**src/rtl/if_stage_pkg.sv**
```systemverilog
// Shared definitions for the instruction-fetch stage: FSM states,
// instruction encodings and PC width.
package if_stage_pkg;

   localparam int unsigned PC_W = 16;

   localparam logic [31:0] NOP_ENC    = 32'h00000013;
   localparam logic [31:0] EBREAK_ENC = 32'h00100073;

   typedef enum logic [0:0] {
      IF_RUN  = 1'b0,
      IF_HALT = 1'b1
   } if_state_e;

   // Sequential successor address; wraps modulo 2^16.
   function automatic logic [PC_W-1:0] pc_inc4(input logic [PC_W-1:0] pc);
      return pc + 16'd4;
   endfunction

endpackage

```
**src/rtl/if_stage_if_id_reg.sv**
```systemverilog
// IF/ID pipeline register. Priority: reset > hold > flush > load.
// A flush writes a bubble (NOP, valid=0, zero PCs).
module if_id_reg
   import if_stage_pkg::*;
#(
   parameter logic [31:0] NOP_INSTR = NOP_ENC
) (
   input  logic            clk,
   input  logic            reset,
   input  logic            hold_i,
   input  logic            flush_i,
   input  logic [31:0]     instr_i,
   input  logic [PC_W-1:0] pc_i,
   input  logic [PC_W-1:0] pc_plus4_i,
   output logic [31:0]     instr_o,
   output logic [PC_W-1:0] pc_o,
   output logic [PC_W-1:0] pc_plus4_o,
   output logic            valid_o
);

   logic [31:0]     instr_q;
   logic [PC_W-1:0] pc_q;
   logic [PC_W-1:0] pc_plus4_q;
   logic            valid_q;

   // IF/ID state update
   always_ff @(posedge clk) begin
      if (reset) begin
         instr_q    <= NOP_INSTR;
         pc_q       <= 16'h0000;
         pc_plus4_q <= 16'h0000;
         valid_q    <= 1'b0;
      end else if (hold_i) begin
         instr_q    <= instr_q;
         pc_q       <= pc_q;
         pc_plus4_q <= pc_plus4_q;
         valid_q    <= valid_q;
      end else if (flush_i) begin
         instr_q    <= NOP_INSTR;
         pc_q       <= 16'h0000;
         pc_plus4_q <= 16'h0000;
         valid_q    <= 1'b0;
      end else begin
         instr_q    <= instr_i;
         pc_q       <= pc_i;
         pc_plus4_q <= pc_plus4_i;
         valid_q    <= 1'b1;
      end
   end

   assign instr_o    = instr_q;
   assign pc_o       = pc_q;
   assign pc_plus4_o = pc_plus4_q;
   assign valid_o    = valid_q;

endmodule

```
**src/rtl/if_stage.sv**
```systemverilog
// Instruction fetch stage: PC register, RUN/HALT FSM and IF/ID register.
// Define IF_PERF_CNT_EN to add the saturating stall_cnt / flush_cnt outputs.
module if_stage
   import if_stage_pkg::*;
#(
   parameter logic [PC_W-1:0] RESET_PC     = 16'h0000,
   parameter logic [31:0]     NOP_INSTR    = NOP_ENC,
   parameter logic [31:0]     EBREAK_INSTR = EBREAK_ENC
) (
   input  logic            clk,
   input  logic            reset,
   input  logic            pc_write_zero,
   input  logic            IF_pipeline_write_zero,
   input  logic            branch_taken,
   input  logic [PC_W-1:0] dest_pc,
   output logic [PC_W-1:0] imem_addr,
   input  logic [31:0]     imem_rdata,
   output logic [31:0]     instr_D,
   output logic [PC_W-1:0] pc_D,
   output logic [PC_W-1:0] pc_plus4_D,
   output logic            valid_D,
   output logic            halted
`ifdef IF_PERF_CNT_EN
   ,
   output logic [31:0]     stall_cnt,
   output logic [31:0]     flush_cnt
`endif
);

   if_state_e       state_q, state_d;
   logic [PC_W-1:0] pc_q, pc_d;
   logic [PC_W-1:0] pc_plus4_s;
   logic            halt_trig_s;
   logic            halt_now_s;
   logic            redirect_s;
   logic            id_hold_s;
   logic            id_flush_s;

   // Next-state decode: HALT (or entering it) outranks stall, which outranks redirect
   always_comb begin
      pc_plus4_s  = pc_inc4(pc_q);
      halt_trig_s = (state_q == IF_RUN) && valid_D && (instr_D == EBREAK_INSTR)
                    && !IF_pipeline_write_zero;
      halt_now_s  = (state_q == IF_HALT) || halt_trig_s;
      redirect_s  = !halt_now_s && !pc_write_zero && branch_taken;
      id_hold_s   = !halt_now_s && IF_pipeline_write_zero;
      id_flush_s  = halt_now_s || redirect_s;
      state_d     = IF_RUN;
      pc_d        = pc_q;
      if (halt_now_s) begin
         state_d = IF_HALT;
         pc_d    = pc_q;
      end else if (pc_write_zero) begin
         pc_d    = pc_q;
      end else if (branch_taken) begin
         pc_d    = dest_pc & 16'hFFFC;
      end else begin
         pc_d    = pc_plus4_s;
      end
   end

   // PC and FSM registers
   always_ff @(posedge clk) begin
      if (reset) begin
         pc_q    <= RESET_PC;
         state_q <= IF_RUN;
      end else begin
         pc_q    <= pc_d;
         state_q <= state_d;
      end
   end

   assign imem_addr = pc_q;
   assign halted    = (state_q == IF_HALT);

   if_id_reg #(
      .NOP_INSTR (NOP_INSTR)
   ) u_if_id_reg (
      .clk        (clk),
      .reset      (reset),
      .hold_i     (id_hold_s),
      .flush_i    (id_flush_s),
      .instr_i    (imem_rdata),
      .pc_i       (pc_q),
      .pc_plus4_i (pc_plus4_s),
      .instr_o    (instr_D),
      .pc_o       (pc_D),
      .pc_plus4_o (pc_plus4_D),
      .valid_o    (valid_D)
   );

`ifdef IF_PERF_CNT_EN
   logic [31:0] stall_cnt_q, stall_cnt_d;
   logic [31:0] flush_cnt_q, flush_cnt_d;

   // Saturating event counters
   always_comb begin
      stall_cnt_d = stall_cnt_q;
      flush_cnt_d = flush_cnt_q;
      if ((state_q == IF_RUN) && pc_write_zero && (stall_cnt_q != 32'hFFFFFFFF)) begin
         stall_cnt_d = stall_cnt_q + 32'd1;
      end else begin
         stall_cnt_d = stall_cnt_q;
      end
      if (redirect_s && (flush_cnt_q != 32'hFFFFFFFF)) begin
         flush_cnt_d = flush_cnt_q + 32'd1;
      end else begin
         flush_cnt_d = flush_cnt_q;
      end
   end

   // Counter registers
   always_ff @(posedge clk) begin
      if (reset) begin
         stall_cnt_q <= 32'd0;
         flush_cnt_q <= 32'd0;
      end else begin
         stall_cnt_q <= stall_cnt_d;
         flush_cnt_q <= flush_cnt_d;
      end
   end

   assign stall_cnt = stall_cnt_q;
   assign flush_cnt = flush_cnt_q;
`endif

endmodule

```
**config.mk**
```make
export PLATFORM = ihp-sg13g2
export DESIGN_NAME = if_stage
export DESIGN_NICKNAME = d
export VERILOG_FILES = /design/src/rtl/if_stage_pkg.sv /design/src/rtl/if_stage_if_id_reg.sv /design/src/rtl/if_stage.sv
export SDC_FILE = /design/constraint.sdc
export NUM_CORES = 1
export LEC_CHECK = 0
export ABC_AREA = 1
export BUFFER_PORTS_ARGS = -buffer_cell sg13g2_buf_2
export CAP_MARGIN = 20
export CORE_ASPECT_RATIO = 1.2
export CORE_MARGIN = 24
export CORE_UTILIZATION = 52
export CTS_BUF_LIST = sg13g2_buf_4 sg13g2_buf_8
export DETAILED_ROUTE_END_ITERATION = 7
export PLACE_DENSITY = 0.83
export SETUP_SLACK_MARGIN = 0.1
export SLEW_MARGIN = 20
export SYNTH_ARGS = -nofsm -noshare
export SYNTH_HDL_FRONTEND = slang
export SYNTH_SLANG_ARGS = --single-unit
```
**constraint.sdc**
```tcl
create_clock -name clk -period 1.9 [get_ports clk]
set_input_delay 0.19 -clock clk [delete_from_list [all_inputs] [get_ports clk]]
set_output_delay 0.19 -clock clk [all_outputs]
set_load 0.05 [all_outputs]
```
# Word-level counts from Yosys, hierarchy flattened
# Cells that the tools add are included.
# word_totals
reg_bits	82
inputBits	53
output_inout_bits	82
wordCells	29
# op_classes
add_sub_neg	1
n_eq_ne	1
mux	6
bitwise_logic	3
n_reduce_logical	12
# op_table
operator	count
$mux W16	3
$eq A32 B21 Y1 const B	1
$mux W32	1
$add A16 B3 Y16 const B	1
$logic_and A1 B1 Y1	6
$logic_not A1 Y1	3
$not A1 Y1	3
$logic_or A1 B1 Y1	2
$mux W1	2
$reduce_and A2 Y1	1

# Logic depth before layout (Yosys ltp)
# Gate-level depths: netlist of run 1.
# logic_depth
ltp_word	10
mapped_depth	11
ltp_nobuf	10

# Hierarchy
# Synthesis of run 1 repeated with hierarchy kept, for this count alone.
# unflattened
hier_cells	447
area_unflattened_um2	7019.9
# modules_own_cells
mod	n_inst	cells_each	area_per_inst_um2	seq_area_each_um2
if_id_reg	1	286	5038.6	3184.3
if_stage	1	161	1981.3	734.8

# Worst setup path before layout of run 1
# Ideal clock, no wire load.
# synth_path
path_kind	flip-flop to flip-flop
from	register pc_q[2] (netlist: imem_addr[2])
to	register pc_q[14] (netlist: imem_addr[14])
setup_ps	123
arrival_time_ps	1500
t_required_ps	1777
setup_slack_ps	277
path_stages_with_launch	10
n_path_buf	0
synth_period_minus_slack_ps	1623
cell_sequence	dfrbpq_1 -> nand2_2 -> nor3_2 -> nand3_1 -> nor3_2 -> nand3_1 -> nor3_2 -> xnor2_1 -> nand2_1 -> a21oi_1
# synth_between
elab_chain_cells	2
# synth_rtl
item	line_no	source
from (decl)	if_stage.sv:31	logic [PC_W-1:0] pc_q, pc_d;
from (signal assigned)	if_stage.sv:68	pc_q <= pc_d;
$add A16 B3 Y16	if_stage_pkg.sv:17	return pc + 16'd4;
$mux W16	if_stage.sv:55	end else if (branch_taken) begin
# No other way between the ends.
# A chain may end at the register's enable or synchronous reset.

# Final worst setup path of run 1
# layout_path
from	register pc_q[3] (netlist: imem_addr[3])
to	register u_if_id_reg.pc_plus4_q[15] (netlist: u_if_id_reg.pc_plus4_o[15])
# layout_between
elab_chain_cells	2
# layout_rtl
item	line_no	source
$add A16 B3 Y16	if_stage_pkg.sv:17	
$mux W16	if_stage_if_id_reg.sv:38	end else if (flush_i) begin
to (signal assigned)	if_stage_if_id_reg.sv:36	pc_plus4_q <= pc_plus4_q;
to (signal assigned)	if_stage_if_id_reg.sv:46	pc_plus4_q <= pc_plus4_i;
to (decl)	if_stage_if_id_reg.sv:23	logic [PC_W-1:0] pc_plus4_q;
# No other way between the ends.

==> results of run 1 <==
## layout make-up
class | count | area share, %
inverters | 20 | 1.25
repair buffers | 175 | 17.6
multi-input cells | 258 | 26.6
tie cells | 82 | 6.86
clock buffers | 17 | 4.52
flip-flops and latches | 76 | 42.9
clock inverters | 4 | 0.251
## worst max-delay path: stages (launching register included)
cell      delay [ps]
dfrbpq_1         250
nand2_2          120
nor3_2           160
nand3_1          170
nor3_2           180
nand3_1          170
nor3_2           190
nand2_1           90
nand2_1           60
nand3_1           70
a21oi_1           80
## cell usage after synthesis
| cell type | number |
|---|---|
| dfrbpq_1 | 76 |
| nor2_1 | 58 |
| nand2_1 | 54 |
| a22oi_1 | 44 |
| a21oi_1 | 42 |
| buf_1 | 33 |
| inv_1 | 20 |
| o21ai_1 | 10 |
| nand3_1 | 9 |
| and2_1 | 8 |
| nor4_1 | 7 |
| nor2b_1 | 6 |
| xnor2_1 | 5 |
| nand2b_1 | 4 |
| nor3_2 | 3 |
| xor2_1 | 3 |
| nor3_1 | 2 |
| nand2_2 | 1 |
| nand4_1 | 1 |
| or4_1 | 1 |
| tiehi | 1 |
| tielo | 1 |
## per-layer routing
layer	wire, um	track usage [%]
Metal4	577	0.145
Metal2	8160	22.0
Metal5	18	0
Metal3	6720	13.0
## report_power, final
part	switching (mW)	internal, mW
registers	0.0372	2.24
clock network	0.414	0.640
logic	0.279	0.128
## what timing repair did
| action | CTS | global route |
|---|---|---|
| resized for setup | 0 | 0 |
| endpoints found under the setup margin | 0 | 6 |
| hold buffers | 0 | 1 |
| setup buffers | 0 | 9 |
| endpoints found under the hold margin | 0 | 1 |
## final timing paths
| path | startpoint | to | slack [ps] | cells past startpoint |
|---|---|---|---|---|
| max | imem_addr[3] | u_if_id_reg.pc_plus4_o[15] | 240 | 10 |
| min | imem_rdata[29] | u_if_id_reg.instr_o[29] | 50 | 3 |
| max reg2reg | imem_addr[3] | u_if_id_reg.pc_plus4_o[15] | 240 | 10 |
| min reg2reg | u_if_id_reg.pc_plus4_o[6] | u_if_id_reg.pc_plus4_o[6] | 300 | 2 |
## flip-flops by register name, summed over array words and instances (netlist names)
register and flops:
halted 1, u_if_id_reg.pc_o 14, u_if_id_reg.pc_plus4_o 14, u_if_id_reg.instr_o 32, imem_addr 14, u_if_id_reg.valid_o 1
## per-stage QoR
step	cell area, sq um	setup WS (ps)	power, mW
after global placement	8180	313	2.69
after floorplan	6970	277	2.56
final	8670	242	3.74
after CTS	8590	163	3.76
after global routing	8670	61.6	3.87
after detailed placement	8180	245	2.70
## cells by family after synthesis
family | synth area share [%]
XOR/XNOR | 1.82
other | 0.227
flip-flops | 58.3
AND/OR/NAND/NOR | 19.4
buffers and inverters | 5.45
AO/OA/AOI/OAI | 14.9
## layout by cell type, fill, tap and decap left out
| cell | synthesis | routed |
|---|---|---|
| nor2_1 | 58 | 58 |
| xor2_1 | 3 | 3 |
| a21oi_1 | 42 | 42 |
| buf_8 | 0 | 17 |
| tielo | 1 | 6 |
| nor3_1 | 2 | 2 |
| nand3_1 | 9 | 9 |
| nor2b_1 | 6 | 6 |
| dlygate4sd3_1 | 0 | 1 |
| o21ai_1 | 10 | 10 |
| nor3_2 | 3 | 3 |
| tiehi | 1 | 76 |
| xnor2_1 | 5 | 5 |
| buf_4 | 0 | 1 |
| buf_2 | 0 | 129 |
| nand2_2 | 1 | 1 |
| or4_1 | 1 | 1 |
| nand4_1 | 1 | 1 |
| inv_1 | 20 | 24 |
| dfrbpq_1 | 76 | 76 |
| nor4_1 | 7 | 7 |
| nand2b_1 | 4 | 4 |
| a22oi_1 | 44 | 44 |
| nand2_1 | 54 | 54 |
| and2_1 | 8 | 8 |
| buf_1 | 33 | 44 |
==> impl_results.md, run 1 <==
* Clk_skew at 7.09 ps
* First-pass iteration count of the detailed router at 4
* First-pass GRT wire length at around 24 mm
* Synth area leaders: dfrbpq_1 58%, a22oi_1 7.5%, nor2_1 6.6%
* Post-synthesis cell type count at 22
* Critical path launch point type: flop
* Root Driver: buf_4
* GP Congestion at 0.615
* Area of the multi-input gates at 2300 sq um
* Failing checks: fanout limit
* Yosys top cell area share at 58.3%
* CTS clk-pin slew, worst paths at 30 ps
* Outcome: finished with violations
* Post-synthesis sequential area ratio at just under 60%
* CP max FO at 5
* Period minus WS final at 1660 ps
* CTS tree: built
* CTS H-tree lvls at 4
* ANT nets after route at 0
* Fin crit share at between 80 and 90%
* Mapped cell area at 6390 sq um
* Yosys reg bits at 76
* Die Ht at 169 um
* Fin util at 73.4%
* # diodes at 0
* GRT overflow at 0
* Synthesis-to-layout area growth at 35.7%
* Leak at 245 nW
* Register area at 3720 sq um
* Final setup fails at 0
* Core ar. at 11,800 sq um
* Worst-skew pair later-pin latency at between 300 and 400 ps
* Initial DRC count at 246
* Number of max-cap violations at 0
* Critical Path AT at 1860 ps
* Routed WL per cell at approximately 24 um
* Unrepaired setup endpoints after global routing: false
* Worst slew margin at approximately four fifths
* Hold Fails Final Rpt at 0
* Via-to-Cell Ratio at 5.35
* Highest clock rate at 603 MHz
* Layout fillers at approximately 560
* Remaining DRCs at 0
* Final Max Tran Viols at 0
* CTS max path bufs at 2
* Fraction of layout cells with a size suffix above 1 at 23.9%
* CP Capture Type: flop
* Antenna violations before repair at 0
* # rows at 31
* Setup TNS at 0 ps
* P per Cell Area at ~430 nW/um^2
* Nets at 683
* DIE AREA at 25,300 sq um
* Synthesis Warnings at 1
* Worst VDD drop at about 5.7 mV
* Cell taking the most area after synthesis: dfrbpq_1
* Final wirelength at 15.5 mm
* TAP cells at 0
* Total number of vias at approximately 3,400
* IO Pins at 135
* Cells after synthesis at slightly below 400
* Min-delay worst type: input port to flop
* Syn_area_per_cell at between 15 and 20 sq um
* WP data required at 2110 ps
* Chip width at 149 um
* Final HPWL from detailed placement at approximately 13 mm
* Initial Util at roughly 54%
* Minimum hold slack at 53.2 ps
* Vias in the first global route at 3,426
* Inst Count DP at 601
* GRT Overall Usage at 8.55%
* Largest net degree at the start of global routing at 17
* Critical path class: flop to flop
* CTS sink cnt at 76
* Max-fanout violation count at 1
* Least-Margin Pin Slew at 491 ps
* IO buf count at 126
* Post-Layout Cell Count at 632
* Num CTS Buffers at 17
Note: power is estimated with default switching activity, not from simulation.
==> run 2: changes to the inputs <==
--- a/config.mk
+++ b/config.mk
@@ -10,10 +10,10 @@
 export CAP_MARGIN = 20
 export CORE_ASPECT_RATIO = 1.2
 export CORE_MARGIN = 24
-export CORE_UTILIZATION = 52
+export CORE_UTILIZATION = 55
 export CTS_BUF_LIST = sg13g2_buf_4 sg13g2_buf_8
 export DETAILED_ROUTE_END_ITERATION = 7
-export PLACE_DENSITY = 0.83
+export PLACE_DENSITY = 0.88
 export SETUP_SLACK_MARGIN = 0.1
 export SLEW_MARGIN = 20
 export SYNTH_ARGS = -nofsm -noshare
==> constraint.sdc (replaced) <==
create_clock -name clk -period 2 [get_ports clk]
set_input_delay 0.2 -clock clk [delete_from_list [all_inputs] [get_ports clk]]
set_output_delay 0.2 -clock clk [all_outputs]
set_load 0.05 [all_outputs]
==> run 2 against run 1 <==
Register-to-register slack lost 30 ps. Clock skew shrank 3.3 ps. Routed wire length shrank 0.21%. Critical path type unchanged. Worst setup slack lost 26 ps. The run still ends with fanout limit unresolved.
==> impl_results.md, run 2 (same netlist as run 1, synthesis figures left out) <==
* Outcome: finished with violations (unchanged)
* Failing checks: fanout limit (unchanged)
* Metal2 WL at 8.16 mm (about the same)
* P per Cell Area at 411 nW/um^2 (was 431 nW/um^2)
* CP Capture Type: flop (unchanged)
* WP data required at 2200 ps (was 2110 ps)
* Inst Count DP at 597 (was 601)
* R2r worst-path depth at 10 (unchanged)
* Fin util at 77.1% (was 73.4%)
* Synthesis-to-layout area growth at 34.6% (was 35.7%)
* Critical path buffers and inverters at 0 (unchanged)
* Final Max Tran Viols at 0 (unchanged)
* Leak at 207 nW (was 245 nW)
* Critical path launch point type: flop (unchanged)
* Cells along the critical path: nand2_2, nor3_2, nand3_1, nor3_2, nand3_1, nor3_2, nand2_1, nand2_1, nand3_1, a21oi_1 (unchanged)
* Largest net degree at the start of global routing at 17 (unchanged)
* Max-fanout violation count at 1 (unchanged)
* Root Driver: buf_4 (unchanged)
* GP Congestion at 0.598 (was 0.615)
* Vias in the first global route at 3,432 (was 3,426)
* Post-Layout Cell Count at 626 (was 632)
* Number of hold buffers added after cts at 0 (unchanged)
* Initial Util at 57.3% (was 54.1%)
* IO Pins at 135 (unchanged)
* Worst VDD drop at 5.64 mV (was 5.70 mV)
* Max reg flops at 32 (unchanged)
* CTS H-tree lvls at 4 (unchanged)
* DIE AREA at 24,300 sq um (was 25,300 sq um)
* Core ar. at 11,200 sq um (was 11,800 sq um)
* Final wirelength at 15.4 mm (was 15.5 mm)
* First-pass GRT wire length at 23.3 mm (was 23.6 mm)
* CTS sink cnt at 76 (unchanged)
* CTS tree: built (unchanged)
* Routed WL per cell at 24.7 um (was 24.5 um)
* Die Ht at 166 um (was 169 um)
* Highest clock rate at 561 MHz (was 603 MHz)
* CTS max path bufs at 2 (unchanged)
* Hold Crit Depth at 2 (was 3)
* CP max FO at 6 (was 5)
* R2R setup slack at 220 ps (was 240 ps)
* GRT overflow at 0 (unchanged)
* Most common cell after layout, fill and taps aside: buf_2 (unchanged)
* Hold Path End: u_if_id_reg.pc_plus4_o[14] (was u_if_id_reg.instr_o[29])
* Fin crit share at 89.2% (was 87.3%)
* IO buf count at 126 (unchanged)
* Critical path class: flop to flop (unchanged)
* Clk_skew at 3.82 ps (was 7.09 ps)
* Most frequent cells in the layout: 128 x buf_2, 76 x dfrbpq_1, 76 x tiehi (was 129 x buf_2, 76 x dfrbpq_1, 76 x tiehi)
* Num CTS Buffers at 17 (unchanged)
* Final setup fails at 0 (unchanged)
* Slowest CP cell: dfrbpq_1 (unchanged)
* Number of max-cap violations at 0 (unchanged)
* Period minus WS final at 1780 ps (was 1660 ps)
* Critical Path AT at 1990 ps (was 1860 ps)
* CP top delay family: simple AND/OR/NAND/NOR gates (unchanged)
* Hold Fails Final Rpt at 0 (unchanged)
* Reg-to-Reg End: u_if_id_reg.pc_plus4_o[15] (unchanged)
* Remaining DRCs at 0 (unchanged)
* Nets at 677 (was 683)
* Via-to-Cell Ratio at 5.39 (was 5.35)
* Unrepaired setup endpoints after global routing: false (unchanged)
* Initial DRC count at 186 (was 246)
* CTS clk-pin slew, worst paths at 30 ps (about the same)
* # rows at 30 (was 31)
* Reg2reg start: imem_addr[2] (was imem_addr[3])
* GRT Overall Usage at 8.70% (was 8.55%)
* TAP cells at 0 (unchanged)
* WL Metal3 at 6.67 mm (was 6.72 mm)
* # diodes at 0 (unchanged)
* Critical Path Start: imem_addr[2] (was imem_addr[3])
* Setup TNS at 0 ps (unchanged)
* Least-Margin Pin Slew at 439 ps (was 491 ps)
* Worst Hold Launch: reset (was imem_rdata[29])
* Chip width at 146 um (was 149 um)
* Minimum hold slack at 50.1 ps (was 53.2 ps)
* Layout fillers at 500 (was 555)
* Antenna violations before repair at 0 (unchanged)
* Total number of vias at 3,374 (was 3,380)
* Min-delay worst type: input port to flop (unchanged)
* Fraction of layout cells with a size suffix above 1 at 23.8% (was 23.9%)
* Max incr delay on CP at 270 ps (was 250 ps)
* Worst slew margin at 82.5% (was 80.4%)
* Final HPWL from detailed placement at 12.5 mm (was 12.6 mm)
* First-pass iteration count of the detailed router at 4 (unchanged)
* Worst-skew pair later-pin latency at 330 ps (was 340 ps)
* ANT nets after route at 0 (unchanged)
* WL Metal4 at 607 um (was 577 um)
==> run 2: worst max-delay path by stage <==
stage	end	depth (start not counted)
2_1_floorplan	imem_addr[14]	9
3_3_place_gp	imem_addr[14]	9
3_5_place_dp	u_if_id_reg.pc_plus4_o[15]	10
4_1_cts	u_if_id_reg.pc_plus4_o[15]	10
5_1_grt	u_if_id_reg.pc_plus4_o[15]	10
6_report	u_if_id_reg.pc_plus4_o[15]	10
==> run 2: repair_timing <==
| item | in CTS | in global routing |
|---|---|---|
| hold endpoints to repair | 0 | 0 |
| gates resized for setup | 0 | 0 |
| endpoints found under the setup margin | 0 | 6 |
| setup buffers | 0 | 8 |
==> run 2: metrics by stage <==
| stage | setup slack [ps] | cell area (sq um) | power (mW) |
|---|---|---|---|
| after floorplan | 377 | 6970 | 2.43 |
| after global placement | 352 | 8130 | 2.55 |
| after detailed placement | 235 | 8130 | 2.56 |
| after CTS | 190 | 8550 | 3.56 |
| after global routing | 77.4 | 8600 | 3.67 |
| final | 216 | 8600 | 3.54 |
==> run 2: area by class of cell <==
cell class,instances,area (sq um),area share (%)
multi-input combinational,258,2300,26.8
timing repair buffer,169,1460,17.0
clock inverter,4,21.8,0.253
tie,82,595,6.92
inverter,20,109,1.27
clock buffer,17,392,4.56
sequential,76,3720,43.3
==> run 2: routing by layer <==
metal	track usage, %	share of wire [%]
Metal5	0	0
Metal4	0.444	3.9
Metal3	13.1	43
Metal2	22.3	53
==> run 2: report_power, final <==
group | switching [mW] | internal [mW] | total (mW)
clock network | 0.383 | 0.608 | 0.990
registers | 0.0364 | 2.13 | 2.17
logic | 0.266 | 0.118 | 0.384
total | 0.685 | 2.85 | 3.54
==> run 3: changes to the inputs <==
--- a/config.mk
+++ b/config.mk
@@ -14,7 +14,6 @@
 export CTS_BUF_LIST = sg13g2_buf_4 sg13g2_buf_8
 export DETAILED_ROUTE_END_ITERATION = 7
 export PLACE_DENSITY = 0.88
-export SETUP_SLACK_MARGIN = 0.1
 export SLEW_MARGIN = 20
 export SYNTH_ARGS = -nofsm -noshare
 export SYNTH_HDL_FRONTEND = slang
==> constraint.sdc (replaced) <==
create_clock -name clk -period 2 [get_ports clk]
set_input_delay 0.2 -clock clk [delete_from_list [all_inputs] [get_ports clk]]
set_output_delay 0.2 -clock clk [all_outputs]
set_load 0.01 [all_outputs]
==> run 3 against run 2 <==
The run still ends with fanout limit unresolved. Critical path type unchanged. Cell area shrank 0.59%. Via count shrank 0.83%. Fmax shrank 4.0%. Highest routed layer unchanged. Critical endpoint unchanged. Sequential share of layout area grew 0.26 points.
==> impl_results.md, run 3 (same netlist as run 1, synthesis figures left out) <==
* Outcome: finished with violations (unchanged)
* Failing checks: fanout limit (unchanged)
* WL Metal4 at 533 um (was 607 um)
* Max-fanout violation count at 1 (unchanged)
* Number of hold buffers added after cts at 0 (unchanged)
* WP data required at 2200 ps (about the same)
* CP Capture Type: flop (unchanged)
* Via-to-Cell Ratio at 5.41 (was 5.39)
* CTS clk-pin slew, worst paths at 30 ps (about the same)
* CTS tree: built (unchanged)
* Leak at 210 nW (was 207 nW)
* Metal2 WL at 8.18 mm (was 8.16 mm)
* Total number of vias at 3,346 (was 3,374)
* Hold Fails Final Rpt at 0 (unchanged)
* Layout fillers at 503 (was 500)
* Worst VDD drop at 5.44 mV (was 5.64 mV)
* Routed WL per cell at 24.8 um (was 24.7 um)
* Core ar. at 11,200 sq um (unchanged)
* Remaining DRCs at 0 (unchanged)
* DIE AREA at 24,300 sq um (unchanged)
* Chip width at 146 um (unchanged)
* Most frequent cells in the layout: 128 x buf_2, 76 x dfrbpq_1, 76 x tiehi (unchanged)
* Hold Path End: u_if_id_reg.pc_plus4_o[14] (unchanged)
* Most common cell after layout, fill and taps aside: buf_2 (unchanged)
* Top Layer Used: Metal4 (unchanged)
* Fin crit share at 92.9% (was 89.2%)
* GRT Overall Usage at 8.70% (unchanged)
* Worst Slack Setup Final at 142 ps (was 216 ps)
* Highest clock rate at 538 MHz (was 561 MHz)
* IO buf count at 126 (unchanged)
* Final HPWL from detailed placement at 12.5 mm (unchanged)
* GP Congestion at 0.598 (unchanged)
* Vias in the first global route at 3,432 (unchanged)
* Design area at 8550 sq um (was 8600 sq um)
* Worst slack, placed at 235 ps (unchanged)
* Placement Cell Area at 8130 sq um (unchanged)
* Initial DRC count at 195 (was 186)
* Reg-to-Reg End: u_if_id_reg.pc_plus4_o[15] (unchanged)
* Largest net degree at the start of global routing at 17 (unchanged)
* Hold Crit Depth at 2 (unchanged)
* First-pass iteration count of the detailed router at 5 (was 4)
* Reg2reg start: imem_addr[2] (unchanged)
* IO Pins at 135 (unchanged)
* Antenna violations before repair at 0 (unchanged)
* Final Max Tran Viols at 0 (unchanged)
* Max reg flops at 32 (unchanged)
* First-pass GRT wire length at 23.3 mm (unchanged)
* Worst Hold Launch: reset (unchanged)
* GRT overflow at 0 (unchanged)
* R2r worst-path depth at 10 (unchanged)
* CP max FO at 6 (unchanged)
* Final wirelength at 15.4 mm (about the same)
* Period minus WS final at 1860 ps (was 1780 ps)
* Final setup fails at 0 (unchanged)
* Critical path launch point type: flop (unchanged)
* ANT nets after route at 0 (unchanged)
* CTS max path bufs at 2 (unchanged)
* Critical path class: flop to flop (unchanged)
* Number of max-cap violations at 0 (unchanged)
* # diodes at 0 (unchanged)
* CTS H-tree lvls at 4 (unchanged)
* Nets at 670 (was 677)
* Root Driver: buf_4 (unchanged)
* CTS sink cnt at 76 (unchanged)
* Fraction of layout cells with a size suffix above 1 at 24.1% (was 23.8%)
* # rows at 30 (unchanged)
* Critical Path AT at 2060 ps (was 1990 ps)
* TAP cells at 0 (unchanged)
* R2R setup slack at 140 ps (was 220 ps)
* Minimum hold slack at 55.1 ps (was 50.1 ps)
* Die Ht at 166 um (unchanged)
* Synthesis-to-layout area growth at 33.8% (was 34.6%)
* Worst-skew pair later-pin latency at 330 ps (about the same)
* P per Cell Area at 402 nW/um^2 (was 411 nW/um^2)
* Least-Margin Pin Slew at 439 ps (about the same)
* Initial Util at 57.3% (unchanged)
* Clk_skew at 4.25 ps (was 3.82 ps)
* Num CTS Buffers at 17 (unchanged)
* Worst slew margin at 82.5% (about the same)
* WL Metal3 at 6.64 mm (was 6.67 mm)
* Min-delay worst type: input port to flop (unchanged)
==> run 3: changes by cell type in the layout (fill, tap and decap cells not counted), sizes merged <==
cell | before | now
buf | 186 | 179
==> run 3: timing repair <==
item	in CTS	in global routing
setup buffers	0	1
setup endpoints to repair	0	1
gates resized for setup	0	0
==> run 3: per-stage QoR <==
stage	power [mW]	util, %	cells	TNS [ps]
floorplan	2.33	-	469	0
global placement	2.45	72.9	597	0
detailed placement	2.46	72.9	597	0
CTS	3.45	76.6	618	0
global route	3.57	76.7	619	-16.5
finish	3.44	76.7	619	0
==> run 3: critical path, stage by stage (launching register included) <==
cell      delay [ps]
dfrbpq_1         270
nand2_2          120
nor3_2           170
nand3_1          230
nor3_2           190
nand3_1          210
nor3_2           190
nand2_1          110
nand2_1           80
nand3_1           80
a21oi_1           80
==> run 3: area by class of cell <==
| type | count | area [sq um] | area share, % |
|---|---|---|---|
| flip-flops and latches | 76 | 3720 | 43.5 |
| clock inverters | 4 | 21.8 | 0.255 |
| clock buffers | 17 | 392 | 4.58 |
| tie cells | 82 | 595 | 6.96 |
| repair buffers | 162 | 1410 | 16.5 |
| inverters | 20 | 109 | 1.27 |
| multi-input cells | 258 | 2300 | 26.9 |
==> run 3: how the worst max path moves through the flow <==
| stage | end | cells past startpoint | start |
|---|---|---|---|
| final | u_if_id_reg.pc_plus4_o[15] | 10 | imem_addr[2] |
| after floorplan | imem_addr[14] | 9 | imem_addr[2] |
| after global routing | u_if_id_reg.pc_plus4_o[15] | 10 | imem_addr[2] |
| after global placement | imem_addr[14] | 9 | imem_addr[2] |
| after detailed placement | u_if_id_reg.pc_plus4_o[15] | 10 | imem_addr[2] |
| after CTS | u_if_id_reg.pc_plus4_o[15] | 10 | imem_addr[2] |
==> run 3: power by group <==
| part | switching [mW] | internal (mW) |
|---|---|---|
| combinational | 0.165 | 0.116 |
| clock | 0.384 | 0.608 |
| sequential | 0.0365 | 2.13 |
==> run 3: routing by layer <==
metal   vias up  global-route usage (%)
Metal1     1759                       -
Metal2     1497                    22.3
Metal3       90                    13.1
Metal4        0                   0.444
Metal5        -                       0
